[src/rtl/mips32_fetch_queue_pkg.sv]
// Shared MIPS32 definitions: opcodes, instruction classes, fetch-queue types.
// Pure declarations, no timing.
// No handshake lives here.
package mips32_pkg;

  // Opcode field [31:26]
  localparam logic [5:0] OP_ADD   = 6'b000000;
  localparam logic [5:0] OP_SUB   = 6'b000001;
  localparam logic [5:0] OP_AND   = 6'b000010;
  localparam logic [5:0] OP_OR    = 6'b000011;
  localparam logic [5:0] OP_SLT   = 6'b000100;
  localparam logic [5:0] OP_MUL   = 6'b000101;
  localparam logic [5:0] OP_LW    = 6'b001000;
  localparam logic [5:0] OP_SW    = 6'b001001;
  localparam logic [5:0] OP_ADDI  = 6'b001010;
  localparam logic [5:0] OP_SUBI  = 6'b001011;
  localparam logic [5:0] OP_SLTI  = 6'b001100;
  localparam logic [5:0] OP_BNEQZ = 6'b001101;
  localparam logic [5:0] OP_BEQZ  = 6'b001110;
  localparam logic [5:0] OP_HLT   = 6'b111111;

  typedef enum logic [2:0] {
    ITYPE_RR_ALU,
    ITYPE_RM_ALU,
    ITYPE_LOAD,
    ITYPE_STORE,
    ITYPE_BRANCH,
    ITYPE_HALT
  } instr_type_t;

  typedef enum logic {
    RUN,
    STOPPED
  } fq_state_t;

  typedef struct packed {
    logic [31:0] ir;
    logic [31:0] npc;
  } fq_entry_t;

  function automatic logic is_hlt(input logic [31:0] ir);
    return ir[31:26] == OP_HLT;
  endfunction

endpackage

[src/rtl/mips32_fetch_queue_if.sv]
// Fetch-queue buses: instruction-memory read port and decode valid/ready port.
// Memory data returns one cycle after the request.
// Decode side holds head stable while out_valid=1 and out_ready=0.
interface mips32_fetch_queue_if #(
  parameter int ADDR_W = 10
);
  logic              imem_req;
  logic [ADDR_W-1:0] imem_addr;
  logic [31:0]       imem_rdata;
  logic              out_valid;
  logic [31:0]       out_ir;
  logic [31:0]       out_npc;
  logic              out_ready;

  // Fetch-queue side
  modport master (
    output imem_req, imem_addr,
    input  imem_rdata,
    output out_valid, out_ir, out_npc,
    input  out_ready
  );

  // Memory / decode side
  modport slave (
    input  imem_req, imem_addr,
    output imem_rdata,
    input  out_valid, out_ir, out_npc,
    output out_ready
  );
endinterface

[src/rtl/mips32_sync_fifo.sv]
// Synchronous FIFO of fetch entries with count and synchronous flush.
// Head is read combinationally; a push is visible at the head next cycle.
// No internal backpressure: caller guarantees no push when full.
module mips32_sync_fifo
  import mips32_pkg::*;
#(
  parameter int DEPTH = 4
) (
  input  logic                   clk1,
  input  logic                   rst,
  input  logic                   flush_i,
  input  logic                   push_i,
  input  fq_entry_t              push_dat_i,
  input  logic                   pop_i,
  output fq_entry_t              head_o,
  output logic [$clog2(DEPTH):0] count_o,
  output logic                   empty_o
);
  localparam int PTR_W = $clog2(DEPTH);
  localparam int CNT_W = PTR_W + 1;

  fq_entry_t              mem_q [DEPTH];
  logic [PTR_W-1:0]       wr_ptr_q, rd_ptr_q;
  logic [CNT_W-1:0]       cnt_q;

  // Pointers and occupancy; power-of-two depth lets pointers wrap naturally
  always_ff @(posedge clk1) begin
    if (rst || flush_i) begin
      wr_ptr_q <= '0;
      rd_ptr_q <= '0;
      cnt_q    <= '0;
    end else begin
      if (push_i) wr_ptr_q <= wr_ptr_q + 1'b1;
      if (pop_i)  rd_ptr_q <= rd_ptr_q + 1'b1;
      case ({push_i, pop_i})
        2'b10:   cnt_q <= cnt_q + 1'b1;
        2'b01:   cnt_q <= cnt_q - 1'b1;
        default: cnt_q <= cnt_q;
      endcase
    end
  end

  // Storage array, no reset needed since occupancy guards reads
  always_ff @(posedge clk1) begin
    if (push_i && !flush_i && !rst) mem_q[wr_ptr_q] <= push_dat_i;
  end

  assign head_o  = mem_q[rd_ptr_q];
  assign count_o = cnt_q;
  assign empty_o = (cnt_q == '0);

endmodule

[src/rtl/mips32_fetch_queue.sv]
// MIPS32 instruction prefetch queue owning the fetch PC; optional stats via FQ_STATS_EN.
// Fetch-to-decode 2 cycles; redirect-to-target-valid 3 cycles.
// Credit based: requests stop when buffered + in-flight words reach DEPTH.
module mips32_fetch_queue
  import mips32_pkg::*;
#(
  parameter int          DEPTH    = 4,
  parameter int          ADDR_W   = 10,
  parameter logic [31:0] RESET_PC = 32'd0
) (
  input  logic                clk1,
  input  logic                rst,
  mips32_fetch_queue_if.master bus,
  input  logic                redirect_valid,
  input  logic [31:0]         redirect_pc,
  input  logic                halt,
  output logic [31:0]         fetch_pc
`ifdef FQ_STATS_EN
  ,
  output logic [15:0]         stat_flushes,
  output logic [15:0]         stat_stalls
`endif
);
  localparam int CNT_W = $clog2(DEPTH) + 1;

  fq_state_t        state_q, state_d;
  logic [31:0]      pc_q, pc_d;
  logic             inflight_q, inflight_d;
  logic [31:0]      npc_q, npc_d;

  logic             issue, push, pop, out_vld, hlt_push;
  logic [CNT_W-1:0] fifo_cnt, credits_used;
  logic             fifo_empty;
  fq_entry_t        head, push_ent;

  assign credits_used = fifo_cnt + CNT_W'(inflight_q);
  assign hlt_push     = push && is_hlt(bus.imem_rdata);
  assign push_ent     = '{ir: bus.imem_rdata, npc: npc_q};

  // State register
  always_ff @(posedge clk1) begin
    if (rst) state_q <= RUN;
    else     state_q <= state_d;
  end

  // Next state: redirect decides RUN/STOPPED; HLT or halt stops a running fetch
  always_comb begin
    state_d = state_q;
    if (redirect_valid)                          state_d = halt ? STOPPED : RUN;
    else if (state_q == RUN && (halt || hlt_push)) state_d = STOPPED;
  end

  // Outputs: issue gating, return acceptance (words after HLT dropped), decode handshake
  always_comb begin
    issue   = !rst && state_q == RUN && !halt && !redirect_valid
              && (credits_used < CNT_W'(DEPTH));
    push    = inflight_q && !redirect_valid && state_q == RUN;
    out_vld = !fifo_empty && !redirect_valid;
    pop     = out_vld && bus.out_ready;
  end

  // PC and in-flight tracking next state
  always_comb begin
    pc_d       = pc_q;
    npc_d      = npc_q;
    inflight_d = issue;
    if (redirect_valid) begin
      pc_d = redirect_pc;
    end else if (issue) begin
      pc_d  = pc_q + 32'd1;
      npc_d = pc_q + 32'd1;
    end
  end

  // PC and in-flight registers
  always_ff @(posedge clk1) begin
    if (rst) begin
      pc_q       <= RESET_PC;
      npc_q      <= '0;
      inflight_q <= 1'b0;
    end else begin
      pc_q       <= pc_d;
      npc_q      <= npc_d;
      inflight_q <= inflight_d;
    end
  end

  mips32_sync_fifo #(.DEPTH(DEPTH)) u_fifo (
    .clk1       (clk1),
    .rst        (rst),
    .flush_i    (redirect_valid),
    .push_i     (push),
    .push_dat_i (push_ent),
    .pop_i      (pop),
    .head_o     (head),
    .count_o    (fifo_cnt),
    .empty_o    (fifo_empty)
  );

  assign bus.imem_req  = issue;
  assign bus.imem_addr = pc_q[ADDR_W-1:0];
  assign bus.out_valid = out_vld;
  assign bus.out_ir    = head.ir;
  assign bus.out_npc   = head.npc;
  assign fetch_pc      = pc_q;

`ifdef FQ_STATS_EN
  logic [15:0] flushes_q, stalls_q;

  // Saturating redirect and decode-starvation counters
  always_ff @(posedge clk1) begin
    if (rst) begin
      flushes_q <= '0;
      stalls_q  <= '0;
    end else begin
      if (redirect_valid && flushes_q != 16'hFFFF) flushes_q <= flushes_q + 16'd1;
      if (state_q == RUN && !out_vld && !redirect_valid && stalls_q != 16'hFFFF)
        stalls_q <= stalls_q + 16'd1;
    end
  end

  assign stat_flushes = flushes_q;
  assign stat_stalls  = stalls_q;
`endif

endmodule

[src/flat_wrapper.sv]
// flat-port wrapper written by rule: the top's interface ports become plain ports
module mips32_fetch_queue_flat import mips32_pkg::*;
#(
  parameter int          DEPTH    = 4,
  parameter int          ADDR_W   = 10,
  parameter logic [31:0] RESET_PC = 32'd0
)
  (clk1, rst, redirect_valid, redirect_pc, halt, fetch_pc, bus_imem_req, bus_imem_addr, bus_imem_rdata, bus_out_valid, bus_out_ir, bus_out_npc, bus_out_ready);
  mips32_fetch_queue_if #(.ADDR_W(ADDR_W)) bus_i ();
  input  logic clk1;
  input  logic rst;
  input  logic redirect_valid;
  input  logic [31:0] redirect_pc;
  input  logic halt;
  output logic [31:0] fetch_pc;
  output wire logic [$bits(bus_i.imem_req)-1:0] bus_imem_req;
  output wire logic [$bits(bus_i.imem_addr)-1:0] bus_imem_addr;
  input wire logic [$bits(bus_i.imem_rdata)-1:0] bus_imem_rdata;
  output wire logic [$bits(bus_i.out_valid)-1:0] bus_out_valid;
  output wire logic [$bits(bus_i.out_ir)-1:0] bus_out_ir;
  output wire logic [$bits(bus_i.out_npc)-1:0] bus_out_npc;
  input wire logic [$bits(bus_i.out_ready)-1:0] bus_out_ready;
  assign bus_imem_req = bus_i.imem_req;
  assign bus_imem_addr = bus_i.imem_addr;
  assign bus_i.imem_rdata = bus_imem_rdata;
  assign bus_out_valid = bus_i.out_valid;
  assign bus_out_ir = bus_i.out_ir;
  assign bus_out_npc = bus_i.out_npc;
  assign bus_i.out_ready = bus_out_ready;
  mips32_fetch_queue #(.DEPTH(DEPTH), .ADDR_W(ADDR_W), .RESET_PC(RESET_PC)) u_core (.clk1(clk1), .rst(rst), .bus(bus_i), .redirect_valid(redirect_valid), .redirect_pc(redirect_pc), .halt(halt), .fetch_pc(fetch_pc));
endmodule
[config.mk]
export PLATFORM = ihp-sg13g2
export DESIGN_NAME = mips32_fetch_queue_flat
export DESIGN_NICKNAME = d
export VERILOG_FILES = /design/src/rtl/mips32_fetch_queue_pkg.sv /design/src/rtl/mips32_fetch_queue_if.sv /design/src/rtl/mips32_sync_fifo.sv /design/src/rtl/mips32_fetch_queue.sv /design/src/flat_wrapper.sv
export SDC_FILE = /design/constraint.sdc
export NUM_CORES = 1
export LEC_CHECK = 0
export ABC_AREA = 0
export BUFFER_PORTS_ARGS = -buffer_cell sg13g2_buf_4
export CAP_MARGIN = 20
export CORE_UTILIZATION = 45
export DETAILED_ROUTE_END_ITERATION = 8
export PLACE_DENSITY_LB_ADDON = 0.25
export SLEW_MARGIN = 20
export SYNTH_ARGS = -nofsm -noshare
export SYNTH_HDL_FRONTEND = slang
export SYNTH_HIERARCHICAL = 1
export SYNTH_SLANG_ARGS = --single-unit
[constraint.sdc]
create_clock -name clk1 -period 2.69 [get_ports clk1]
set_input_delay 0.6725 -clock clk1 [delete_from_list [all_inputs] [get_ports clk1]]
set_output_delay 0.6725 -clock clk1 [all_outputs]
set_load 0.03 [all_outputs]
* Word level (Yosys, flattened, before mapping)
Memory sizes are Yosys's and may differ from the RTL's. A register that Yosys moved wholly into a read port is not among the register bits.
Cells that the tools add are included.
** Storage, ports and cells
- Bits in registers :: 73
- Bits in latches :: 0
- Bits in writable memories :: 256
- ROM bits :: 0
- Bits of input ports :: 69
- Memories kept :: 1
** Memories
- u_core.u_fifo.mem_q :: depth 4, width 64, read ports 1, clocked after memory_dff 1, wr ports 1, line mips32_sync_fifo.sv:22 : fq_entry_t mem_q [DEPTH];
** Cells by class
- Add/subtract/negate cells :: 6
- $mul :: 0
- Divide/modulo/power cells :: 0
- $lt $le $gt $ge :: 1
- Eq/ne operators :: 3
- Shift operators :: 0
- Mux-type cells :: 10
- Bitwise gates (word level) :: 2
- Reductions and logical operators :: 23
** Operators with widths (count)
- $mux 32 :: 2
- $add 32x1->32 const B :: 1
- $logic_and 1x1->1 :: 12
- $eq 6x6->1 const B :: 1
- $pmux 3 s2 :: 1
- $reduce_bool 2->1 :: 3
- $mux 1 :: 5
- $add 2x1->2 const B :: 2
- $logic_not 1->1 :: 4
- $mux 2 :: 2
- $add 3x1->3 :: 1
- $add 3x1->3 const B :: 1
- $logic_not 3->1 :: 1
- $lt 3x3->1 const B :: 1
- $sub 3x1->3 const B :: 1
- $eq 2x1->1 const B :: 1
- $eq 2x2->1 const B :: 1
- $logic_or 1x1->1 :: 2
- $not 1->1 :: 2
- $reduce_and 2->1 :: 1

* Longest topological paths before layout
Gate-level depths: netlist of the first run.
- Depth in word-level cells :: 8
- Depth in mapped cells :: 9

* Cells and area by module
The synthesis of the first run kept the hierarchy.
** By module, submodules not included
- mips32_sync_fifo :: instances 1, cells an instance 667, area an instance 21431.7 um2, seq. area each 12982.0 um2
- mips32_fetch_queue :: instances 1, cells an instance 459, area an instance 7017.2 um2, seq. area each 3233.3 um2

* Worst setup path after synthesis of the first run
Ideal clock, no wire load.
- Path type :: input-to-output
- Start point :: in redirect_valid
- End point :: out bus_imem_req
- Arrival :: 1410 ps
- Data required time :: 2017 ps
- Slack :: 607 ps
- Stages :: 7
- Buffers on the path :: 4
- Cells stage by stage :: buf_2 -> nor4_1 -> buf_2 -> nand2_1 -> inv_1 -> buf_8 -> buf_4
** Between the ends
- Word-level cells in the longest chain between the ends :: 3
** RTL lines
- start: declaration :: line flat_wrapper.sv:12 : input logic redirect_valid;
- $logic_not 1->1 :: line mips32_fetch_queue.sv:55 : issue = !rst && state_q == RUN && !halt && !redirect_valid
- $logic_and 1x1->1 :: line mips32_fetch_queue.sv:55
- $logic_and 1x1->1 :: line mips32_fetch_queue.sv:56 : && (credits_used < CNT_W'(DEPTH));
- end: declaration :: line flat_wrapper.sv:16 : output wire logic [$bits(bus_i.imem_req)-1:0] bus_imem_req;
No other way between the ends.

==> results.yml, run 1 <==
status:
  outcome: "finished clean"
yosys:
  post-synth-top-area-fraction_pct: 57.0
  postSynthAreaPerCell_sq_um: 25.3
  most_frequent_cells_after_synthesis: "sg13g2_dfrbpq_1, sg13g2_mux2_1, sg13g2_mux4_1, sg13g2_o21ai_1, sg13g2_a21oi_1"
  netlist_top_cells_area: "sg13g2_dfrbpq_1, sg13g2_mux2_1, sg13g2_mux4_1"
  netlist_instances: 1126
  synth_flop_cell: "sg13g2_dfrbpq_1"
  number_of_unique_standard_cell_types_used_by_synthesis: 38
  synth_seq_cells: 331
  synth_most_common_cell: "sg13g2_dfrbpq_1"
  ys.warnings.count: 5
  netlist_area_sq_um: 28400
  post-synth-top-area-cell: "sg13g2_dfrbpq_1"
  synth_seq_area_share_pct: 57.0
timing:
  final.setup.tns_ns: 0
  fanout_violations: 0
  clock_skew_ns: 0.00965
  finalCritPeriodShare_pct: 86.1
  worst_slack_on_hold_paths_ns: 0.314
  finalSetupViolCount: 0
  max_freq_ghz: 0.432
  max_slew.worst_pin.slew_ns: 0.403
  slew_violations: 0
  period_needed_ns: 2.31
  relSlewSlack_pct: 83.9
  finalHoldViolCount: 0
  rsz0062_at_grt: "no"
route:
  detailedRoute.firstIterationViolations: 412
  drt_first_pass_iters: 5
  route.vias.total: 9838
  drt_drc_violations_left: 0
  vias_per_cell: 5.76
  route.antenna.remaining_nets: 0
  wl_per_cell_um: 30.6
  wirelength_um: 52300
cells_and_area:
  final.fill_count: 3165
  final_net_count: 1773
  layout-drive-gt1-share_pct: 15.6
  insertedDiodeCount: 0
  area_taken_by_flip_flops_and_latches_sq_um: 16200
  combined_area_of_the_multi_input_logic_cells_sq_um: 10700
  syn2layout_area_growth_pct: 24.0
clock_network:
  cts-resized-gates: 0
  clock_pin_slew_on_the_worst_setup_and_hold_paths_ns: 0.03
  cts_buffer_depth: 3
  postCtsSetupRepairBufs: 0
  cts_buffers: 51
  post_cts_hold_buffer_count: 0
  clkLatencyLatePin_ns: 0.32
  cts_tree: "done"
  clock-sinks: 331
  clock_tree.root_cell: "sg13g2_buf_8"
  htree_levels: 3
global_routing:
  grt_use_metal4_pct: 0
  first_global_vias: 10900
  grt-ovfl-total: 0
  grt_first_pass_wirelength_um: 80200
  grtUsagemetal3_pct: 14.4
  grt-busiest-layer: "Metal2"
  track_usage_pct: 8.38
  maximum_number_of_pins_on_one_net_before_global_route_repair: 9
  use_metal2_pct: 19.5
  number_of_antenna_violations_at_the_first_check_in_global_routing: 0
die:
  die_width_um: 286
  tapcell.inserted: 0
  die_height_um: 286
  core_region_area_sq_um: 62600
  start_util_pct: 45.4
  die_area_sq_um: 82000
  ioPinCount: 177
  core.rowCount: 66
setup_path:
  crit_path_start_kind: "register"
  worst-endpoint-arrival_ns: 1.64
  critical_path_required_ns: 2.02
  path_max_fanout: 8
  critical_path_class: "register to output port"
  endpoint_kind: "output port"
power_and_ir_drop:
  pwr_density_cell_nw_per_um2: 337
  worst_vdd_ir_uv: 7460
  power.static_leakage_nw: 1960
hold_path:
  hold_class: "register to register"
placement:
  post-dp-hpwl_um: 40700
  place_congestion: 0.552
  port_buffers: 176
run:
  cap_violations: 0
==> area by class of cell <==
type / instances / area share [%]
timing repair buffer: 290 / 9.80
sequential: 331 / 46.0
multi-input combinational: 683 / 30.3
clock buffer: 58 / 6.90
inverter: 16 / 0.247
tie: 331 / 6.81
==> critical path, cell delays in order (launching register included) <==
cell             delay [ns]
sg13g2_dfrbpq_1        0.37
sg13g2_buf_4           0.25
sg13g2_buf_1           0.29
sg13g2_mux4_1          0.31
sg13g2_buf_4           0.10
==> sequential cells by signal, summed over array words and instances, names as in the netlist, named ones only <==
signal	cells
u_core/npc_q	32
u_core/u_fifo/mem_q	256
u_core/inflight_q	1
u_core/state_q	1
u_core/fetch_pc	32
u_core/u_fifo/wr_ptr_q	2
u_core/u_fifo/rd_ptr_q	2
u_core/u_fifo/count_o	3
==> kinds of logic after synthesis <==
group | after synthesis | synth area share [%]
other | 2 | 0.0510
AO/OA/AOI/OAI | 123 | 4.14
buffers and inverters | 110 | 5.40
AND/OR/NAND/NOR | 205 | 6.61
XOR/XNOR | 28 | 1.43
multiplexers | 327 | 25.4
flip-flops | 331 | 57.0
==> per-stage QoR <==
stage	std cells	area [sq um]	util [%]	total power, mW	worst slack, ns
finish	1709	35300	56.3	11.9	0.375
global route	1709	35300	56.3	12.2	0.232
CTS	1709	35300	56.3	11.9	0.309
detailed placement	1651	32800	52.4	7.60	0.457
global placement	1651	32800	52.4	7.59	0.480
floorplan	1455	30800	-	7.30	0.607
==> per-layer routing <==
metal	wire length (um)	part of all wire, %	up-vias
Metal5	14	0.027	-
Metal4	625	1.2	2
Metal3	24800	47	123
Metal2	26800	51	4426
Metal1	-	-	5287
==> placed cells by master, fill, tap and decap left out, types with 2 or more instances in the layout <==
cell / n
sg13g2_a21oi_1: 45
sg13g2_a21oi_2: 2
sg13g2_a22oi_1: 24
sg13g2_and2_1: 18
sg13g2_and3_1: 8
sg13g2_and4_1: 2
sg13g2_buf_1: 95
sg13g2_buf_16: 49
sg13g2_buf_2: 13
sg13g2_buf_4: 181
sg13g2_buf_8: 10
sg13g2_dfrbpq_1: 331
sg13g2_inv_1: 16
sg13g2_mux2_1: 259
sg13g2_mux2_2: 4
sg13g2_mux4_1: 64
sg13g2_nand2_1: 30
sg13g2_nand3_1: 28
sg13g2_nand4_1: 15
sg13g2_nor2_1: 42
sg13g2_nor2b_1: 5
sg13g2_nor3_1: 35
sg13g2_nor3_2: 2
sg13g2_nor4_1: 8
sg13g2_nor4_2: 2
sg13g2_o21ai_1: 50
sg13g2_or3_1: 3
sg13g2_or4_1: 2
sg13g2_tiehi: 331
sg13g2_xnor2_1: 12
sg13g2_xor2_1: 16
==> final timing paths <==
| kind | slack, ns | startpoint | cells after the start | end |
|---|---|---|---|---|
| worst min register to register | 0.31 | u_core/u_fifo/mem_q[3][10] | 1 | u_core/u_fifo/mem_q[3][10] |
| worst max-delay path | 0.38 | register | 4 | bus_out_ir[13] |
| worst max register to register | 0.80 | u_core/u_fifo/count_o[0] | 9 | u_core/npc_q[14] |
| worst min-delay path | 0.31 | u_core/u_fifo/mem_q[3][10] | 1 | u_core/u_fifo/mem_q[3][10] |
==> power breakdown <==
part / internal (mW) / switching, mW
Combinational: 0.295 / 0.332
Sequential: 6.83 / 0.0791
Clock: 2.88 / 1.46
Total: 10.0 / 1.87
No activity file was read; power rests on OpenSTA's default activity.
==> run 2, diff against run 1 <==
--- a/config.mk
+++ b/config.mk
@@ -11,6 +11,7 @@
 export CORE_UTILIZATION = 45
 export DETAILED_ROUTE_END_ITERATION = 8
 export PLACE_DENSITY_LB_ADDON = 0.25
+export RECOVER_POWER = 100
 export SLEW_MARGIN = 20
 export SYNTH_ARGS = -nofsm -noshare
 export SYNTH_HDL_FRONTEND = slang
==> results.yml, run 2 (same netlist as run 1, synthesis figures left out) <==
power_and_ir_drop:
  power.internal_mw: 9.94
  pwr_density_cell_nw_per_um2: 343
  p_comb_share_pct: 4.7
  relative_contribution_of_the_clock_network_to_total_power_pct: 36.8
  switchingPower_mw: 1.87
  seqPwrFrac_pct: 58.5
  power.static_leakage_nw: 1980
  worst_vdd_ir_uv: 7460
  netSwitchingFraction_pct: 15.8
clock_network:
  clock_pin_slew_on_the_worst_setup_and_hold_paths_ns: 0.03
  postCtsSetupRepairBufs: 0
  cts-resized-gates: 0
  cts_tree: "done"
  cts_buffer_depth: 3
  clkLatencyLatePin_ns: 0.32
  post_cts_hold_buffer_count: 0
  clock-sinks: 331
  cts_buffers: 51
  clock_tree.root_cell: "sg13g2_buf_8"
  htree_levels: 3
timing:
  final.setup.tns_ns: 0
  finalSetupViolCount: 0
  finalHoldViolCount: 0
  clock_skew_ns: 0.00984
  max_freq_ghz: 0.425
  fanout_violations: 0
  relSlewSlack_pct: 75.8
  max_slew.worst_pin.slew_ns: 0.607
  period_needed_ns: 2.35
  post-route-worst-setup-slack_ns: 0.339
  rsz0062_at_grt: "no"
  slew_violations: 0
  worst_slack_on_hold_paths_ns: 0.314
  finalCritPeriodShare_pct: 87.4
placement:
  post-dp-hpwl_um: 40700
  detailedPlace.worstSlack_ns: 0.457
  port_buffers: 176
  place_congestion: 0.552
cells_and_area:
  final_net_count: 1773
  syn2layout_area_growth_pct: 21.0
  layout.cells.most_common_list: "sg13g2_dfrbpq_1, sg13g2_tiehi, sg13g2_mux2_1, sg13g2_buf_1, sg13g2_buf_4"
  layout-drive-gt1-share_pct: 8.31
  combined_area_of_the_multi_input_logic_cells_sq_um: 10600
  area_taken_by_flip_flops_and_latches_sq_um: 16200
  largest_register_ff_count: 256
  max_flop_register: "u_core/u_fifo/mem_q"
  insertedDiodeCount: 0
  final.fill_count: 3236
setup_path:
  crit_path_start_kind: "register"
  endpoint_kind: "output port"
  critical_path_class: "register to output port"
  r2r.worst_path.cells: 7
  path_max_fanout: 8
  critical_path_required_ns: 2.02
  worst-endpoint-arrival_ns: 1.68
  critPathBufInv: 3
  rrSetupSlack_ns: 0.81
  worst_path_most_repeated_cell: "sg13g2_buf_1"
  critical_path_cell_list: "buf_4 > buf_1 > mux4_1 > buf_1"
  crit_path_top_delay_cell: "sg13g2_dfrbpq_1"
  worst_path_dominant_cell_family: "buffers and inverters"
  worst_r2r_endpoint: "u_core/fetch_pc[20]"
  cp_slowest_stage_delay_ns: 0.37
  rr_startpoint: "u_core/fetch_pc[2]"
die:
  ioPinCount: 177
  die_height_um: 286
  start_util_pct: 45.4
  core.rowCount: 66
  tapcell.inserted: 0
  die_area_sq_um: 82000
  die_width_um: 286
  core_region_area_sq_um: 62600
global_routing:
  first_global_vias: 10900
  number_of_antenna_violations_at_the_first_check_in_global_routing: 0
  grt-ovfl-total: 0
  maximum_number_of_pins_on_one_net_before_global_route_repair: 9
  track_usage_pct: 8.38
  grt_first_pass_wirelength_um: 80200
status:
  outcome: "finished clean"
route:
  drt_first_pass_iters: 5
  vias_per_cell: 5.75
  wirelength_um: 52300
  detailedRoute.firstIterationViolations: 400
  wl_per_cell_um: 30.6
  route.vias.total: 9828
  route.antenna.remaining_nets: 0
  drt_drc_violations_left: 0
hold_path:
  worstHoldEndpoint: "u_core/u_fifo/mem_q[3][10]"
  hp-start: "u_core/u_fifo/mem_q[3][10]"
  hold-path-cell-count: 1
  hold_class: "register to register"
run:
  cap_violations: 0
[run 2: cell count changes in the layout (fill, tap and decap cells not counted), moves of 2 or more]
cell / before / now
sg13g2_nor4_2: 2 / 0
sg13g2_buf_1: 95 / 214
sg13g2_buf_2: 13 / 4
sg13g2_nor4_1: 8 / 10
sg13g2_buf_4: 181 / 72
[run 2: how the worst max path moves through the flow]
| stage | start | endpoint | slack (ns) | cells after the start |
|---|---|---|---|---|
| floorplan | redirect_valid | bus_imem_req | 0.61 | 7 |
| global placement | redirect_valid | u_core/u_fifo/mem_q[0][22] | 0.48 | 8 |
| detailed placement | redirect_valid | u_core/u_fifo/mem_q[0][20] | 0.46 | 8 |
| CTS | register | bus_out_ir[13] | 0.31 | 4 |
| global route | register | bus_out_ir[4] | 0.19 | 4 |
| finish | register | bus_out_ir[13] | 0.34 | 4 |
[run 2: per-layer routing]
metal	up-vias	routed length, um	global-route usage [%]
Metal5	-	0	0
Metal4	0	565	0
Metal3	113	24900	14.4
Metal2	4432	26800	19.5
Metal1	5283	-	-
[run 2: worst register-to-register path, stage by stage (launching register included)]
cell	delay [ns]
sg13g2_dfrbpq_1	0.27
sg13g2_nand4_1	0.15
sg13g2_buf_1	0.17
sg13g2_nor3_1	0.46
sg13g2_buf_1	0.27
sg13g2_nand4_1	0.19
sg13g2_xor2_1	0.15
sg13g2_o21ai_1	0.10
[run 2: final cells by class]
| type | instances | area share, % |
|---|---|---|
| clock buffers | 58 | 7.07 |
| repair buffers | 290 | 7.65 |
| tie cells | 331 | 6.98 |
| flip-flops and latches | 331 | 47.1 |
| inverters | 16 | 0.253 |
| multi-input cells | 683 | 30.9 |
[run 2: power by group through the flow]
| stage | combinational (mW) | sequential (mW) | clock, mW |
|---|---|---|---|
| after floorplan | 0.344 | 6.96 | 0 |
| after global routing | 0.605 | 6.92 | 4.57 |
| after CTS | 0.628 | 6.91 | 4.39 |
| after global placement | 0.619 | 6.97 | 0 |
| final | 0.551 | 6.91 | 4.35 |
| after detailed placement | 0.624 | 6.97 | 0 |
[run 2: through the flow]
stage	utilization (%)	cell area (sq um)	power, mW	instances
floorplan	-	30800	7.30	1455
global placement	52.4	32800	7.59	1651
detailed placement	52.4	32800	7.60	1651
CTS	56.3	35300	11.9	1709
global route	55.0	34400	12.1	1709
finish	55.0	34400	11.8	1709
==> run 3, diff against run 2 <==
--- a/config.mk
+++ b/config.mk
@@ -9,11 +9,11 @@
 export BUFFER_PORTS_ARGS = -buffer_cell sg13g2_buf_4
 export CAP_MARGIN = 20
 export CORE_UTILIZATION = 45
+export CTS_CLUSTER_DIAMETER = 150
 export DETAILED_ROUTE_END_ITERATION = 8
 export PLACE_DENSITY_LB_ADDON = 0.25
 export RECOVER_POWER = 100
 export SLEW_MARGIN = 20
 export SYNTH_ARGS = -nofsm -noshare
 export SYNTH_HDL_FRONTEND = slang
-export SYNTH_HIERARCHICAL = 1
 export SYNTH_SLANG_ARGS = --single-unit
==> results.yml, run 3 <==
status:
  outcome: "finished clean"
route:
  route.antenna.remaining_nets: 0
  wl_per_cell_um: 30.7
  detailedRoute.firstIterationViolations: 394
  wirelength_um: 53000
  route.vias.total: 10000
  drt_first_pass_iters: 4
  drt_drc_violations_left: 0
  vias_per_cell: 5.81
yosys:
  number_of_unique_standard_cell_types_used_by_synthesis: 34
  most_frequent_cells_after_synthesis: "sg13g2_dfrbpq_1, sg13g2_mux2_1, sg13g2_mux4_1, sg13g2_o21ai_1, sg13g2_a21oi_1"
  synth_seq_area_share_pct: 57.1
  post-synth-top-area-cell: "sg13g2_dfrbpq_1"
  synth_most_common_cell: "sg13g2_dfrbpq_1"
  netlist_top_cells_area: "sg13g2_dfrbpq_1, sg13g2_mux2_1, sg13g2_mux4_1"
  netlist_area_sq_um: 28400
  netlist_instances: 1152
  synth_seq_cells: 331
  post-synth-top-area-fraction_pct: 57.1
  synth_flop_cell: "sg13g2_dfrbpq_1"
  ys.warnings.count: 1
  postSynthAreaPerCell_sq_um: 24.7
timing:
  max_freq_ghz: 0.418
  slew_violations: 0
  finalSetupViolCount: 0
  rsz0062_at_grt: "no"
  final.setup.tns_ns: 0
  fanout_violations: 0
  relSlewSlack_pct: 80.0
  max_slew.worst_pin.slew_ns: 0.501
  finalHoldViolCount: 0
  clock_skew_ns: 0.00686
  period_needed_ns: 2.39
  finalCritPeriodShare_pct: 88.9
clock_network:
  cts_buffer_depth: 3
  clock_pin_slew_on_the_worst_setup_and_hold_paths_ns: 0.03
  cts-resized-gates: 0
  clock_tree.root_cell: "sg13g2_buf_8"
  post_cts_hold_buffer_count: 0
  clkLatencyLatePin_ns: 0.32
  cts_tree: "done"
  clock-sinks: 331
  htree_levels: 3
  cts_buffers: 51
  postCtsSetupRepairBufs: 0
hold_path:
  hold-path-cell-count: 2
  hold_class: "register to register"
global_routing:
  maximum_number_of_pins_on_one_net_before_global_route_repair: 9
  number_of_antenna_violations_at_the_first_check_in_global_routing: 0
  grt_first_pass_wirelength_um: 80600
  grt-ovfl-total: 0
  track_usage_pct: 8.44
  first_global_vias: 11100
cells_and_area:
  max_flop_register: "u_core.u_fifo.mem_q"
  final_net_count: 1789
  syn2layout_area_growth_pct: 21.8
  layout-drive-gt1-share_pct: 8.29
  layout.cells.most_common_list: "sg13g2_dfrbpq_1, sg13g2_tiehi, sg13g2_mux2_1, sg13g2_buf_1, sg13g2_buf_4"
  largest_register_ff_count: 256
  postLayoutCellArea_sq_um: 34600
  insertedDiodeCount: 0
  final.fill_count: 3244
placement:
  post-dp-hpwl_um: 40900
  place_congestion: 0.548
  place_area_sq_um: 32900
  port_buffers: 176
setup_path:
  critical_path_class: "register to output port"
  endpoint_kind: "output port"
  critical_path_required_ns: 2.02
  r2r.worst_path.cells: 9
  path_max_fanout: 8
  worst-endpoint-arrival_ns: 1.72
  crit_path_start_kind: "register"
die:
  core_region_area_sq_um: 62500
  tapcell.inserted: 0
  ioPinCount: 177
  die_area_sq_um: 81900
  start_util_pct: 45.4
  core.rowCount: 66
  die_height_um: 286
  die_width_um: 286
run:
  cap_violations: 0
power_and_ir_drop:
  power.static_leakage_nw: 1970
  pwr_density_cell_nw_per_um2: 348
  worst_vdd_ir_uv: 8280
[run 3: cell count changes after synthesis, sizes merged, moves of 4 or more]
cell,change
nor3,-9
xor2,-8
nand2,+5
buf,+11
o21ai,+6
nand3b,+5
and2,-4
inv,+9
a221oi,+4
nor2,-8
nand3,+4
[run 3: power by group]
part           internal [mW]  switching [mW]  total [mW]
registers               6.90          0.0908        6.99
logic                  0.307           0.401       0.709
clock network           2.88            1.46        4.34
total                   10.1            1.95        12.0
[run 3: logic make-up after synthesis]
logic type | synth area share (%)
XOR/XNOR | 1.07
buffers and inverters | 5.08
AND/OR/NAND/NOR | 6.91
multiplexers | 25.2
AO/OA/AOI/OAI | 4.62
other | 0.0256
flip-flops | 57.1
[run 3: routing by layer]
metal   wire length, um  vias up  GRT usage, %
Metal5               33        -             0
Metal4              466        4        0.0314
Metal3            24800       83          14.3
Metal2            27700     4568          19.9
Metal1                -     5365             -
[run 3: path summary, 6_finish.rpt]
| path | start | end | slack (ns) |
|---|---|---|---|
| setup / recovery | register | bus_out_npc[4] | 0.30 |
| hold / removal | u_core.u_fifo.mem_q[2][7] | u_core.u_fifo.mem_q[2][7] | 0.29 |
| setup reg to reg | u_core.inflight_q | u_core.fetch_pc[3] | 0.69 |
| hold reg to reg | u_core.u_fifo.mem_q[2][7] | u_core.u_fifo.mem_q[2][7] | 0.29 |
[run 3: stage by stage]
| stage | std cells | utilization, % | setup slack, ns | hold WS [ns] | total power, mW |
|---|---|---|---|---|---|
| floorplan | 1482 | - | 0.573 | 0.262 | 7.49 |
| global placement | 1667 | 52.7 | 0.649 | 0.273 | 7.83 |
| detailed placement | 1667 | 52.7 | 0.600 | 0.282 | 7.84 |
| CTS | 1725 | 56.6 | 0.311 | 0.290 | 12.2 |
| global route | 1725 | 55.3 | 0.131 | 0.307 | 12.3 |
| finish | 1725 | 55.3 | 0.298 | 0.290 | 12.0 |
[run 3: area by class of cell]
cell class                 instances  area (sq um)  share of cell area (%)
inverter                          25           138                   0.399
sequential                       331         16200                    46.9
clock buffer                      58          2430                    7.04
multi-input combinational        690         10700                    31.0
tie                              331          2400                    6.95
timing repair buffer             290          2680                    7.75
[run 3: worst max-delay path, stage by stage (launching register included)]
cell and delay, ns:
sg13g2_dfrbpq_1 0.36, sg13g2_buf_1 0.31, sg13g2_buf_2 0.30, sg13g2_mux4_1 0.29, sg13g2_buf_1 0.14
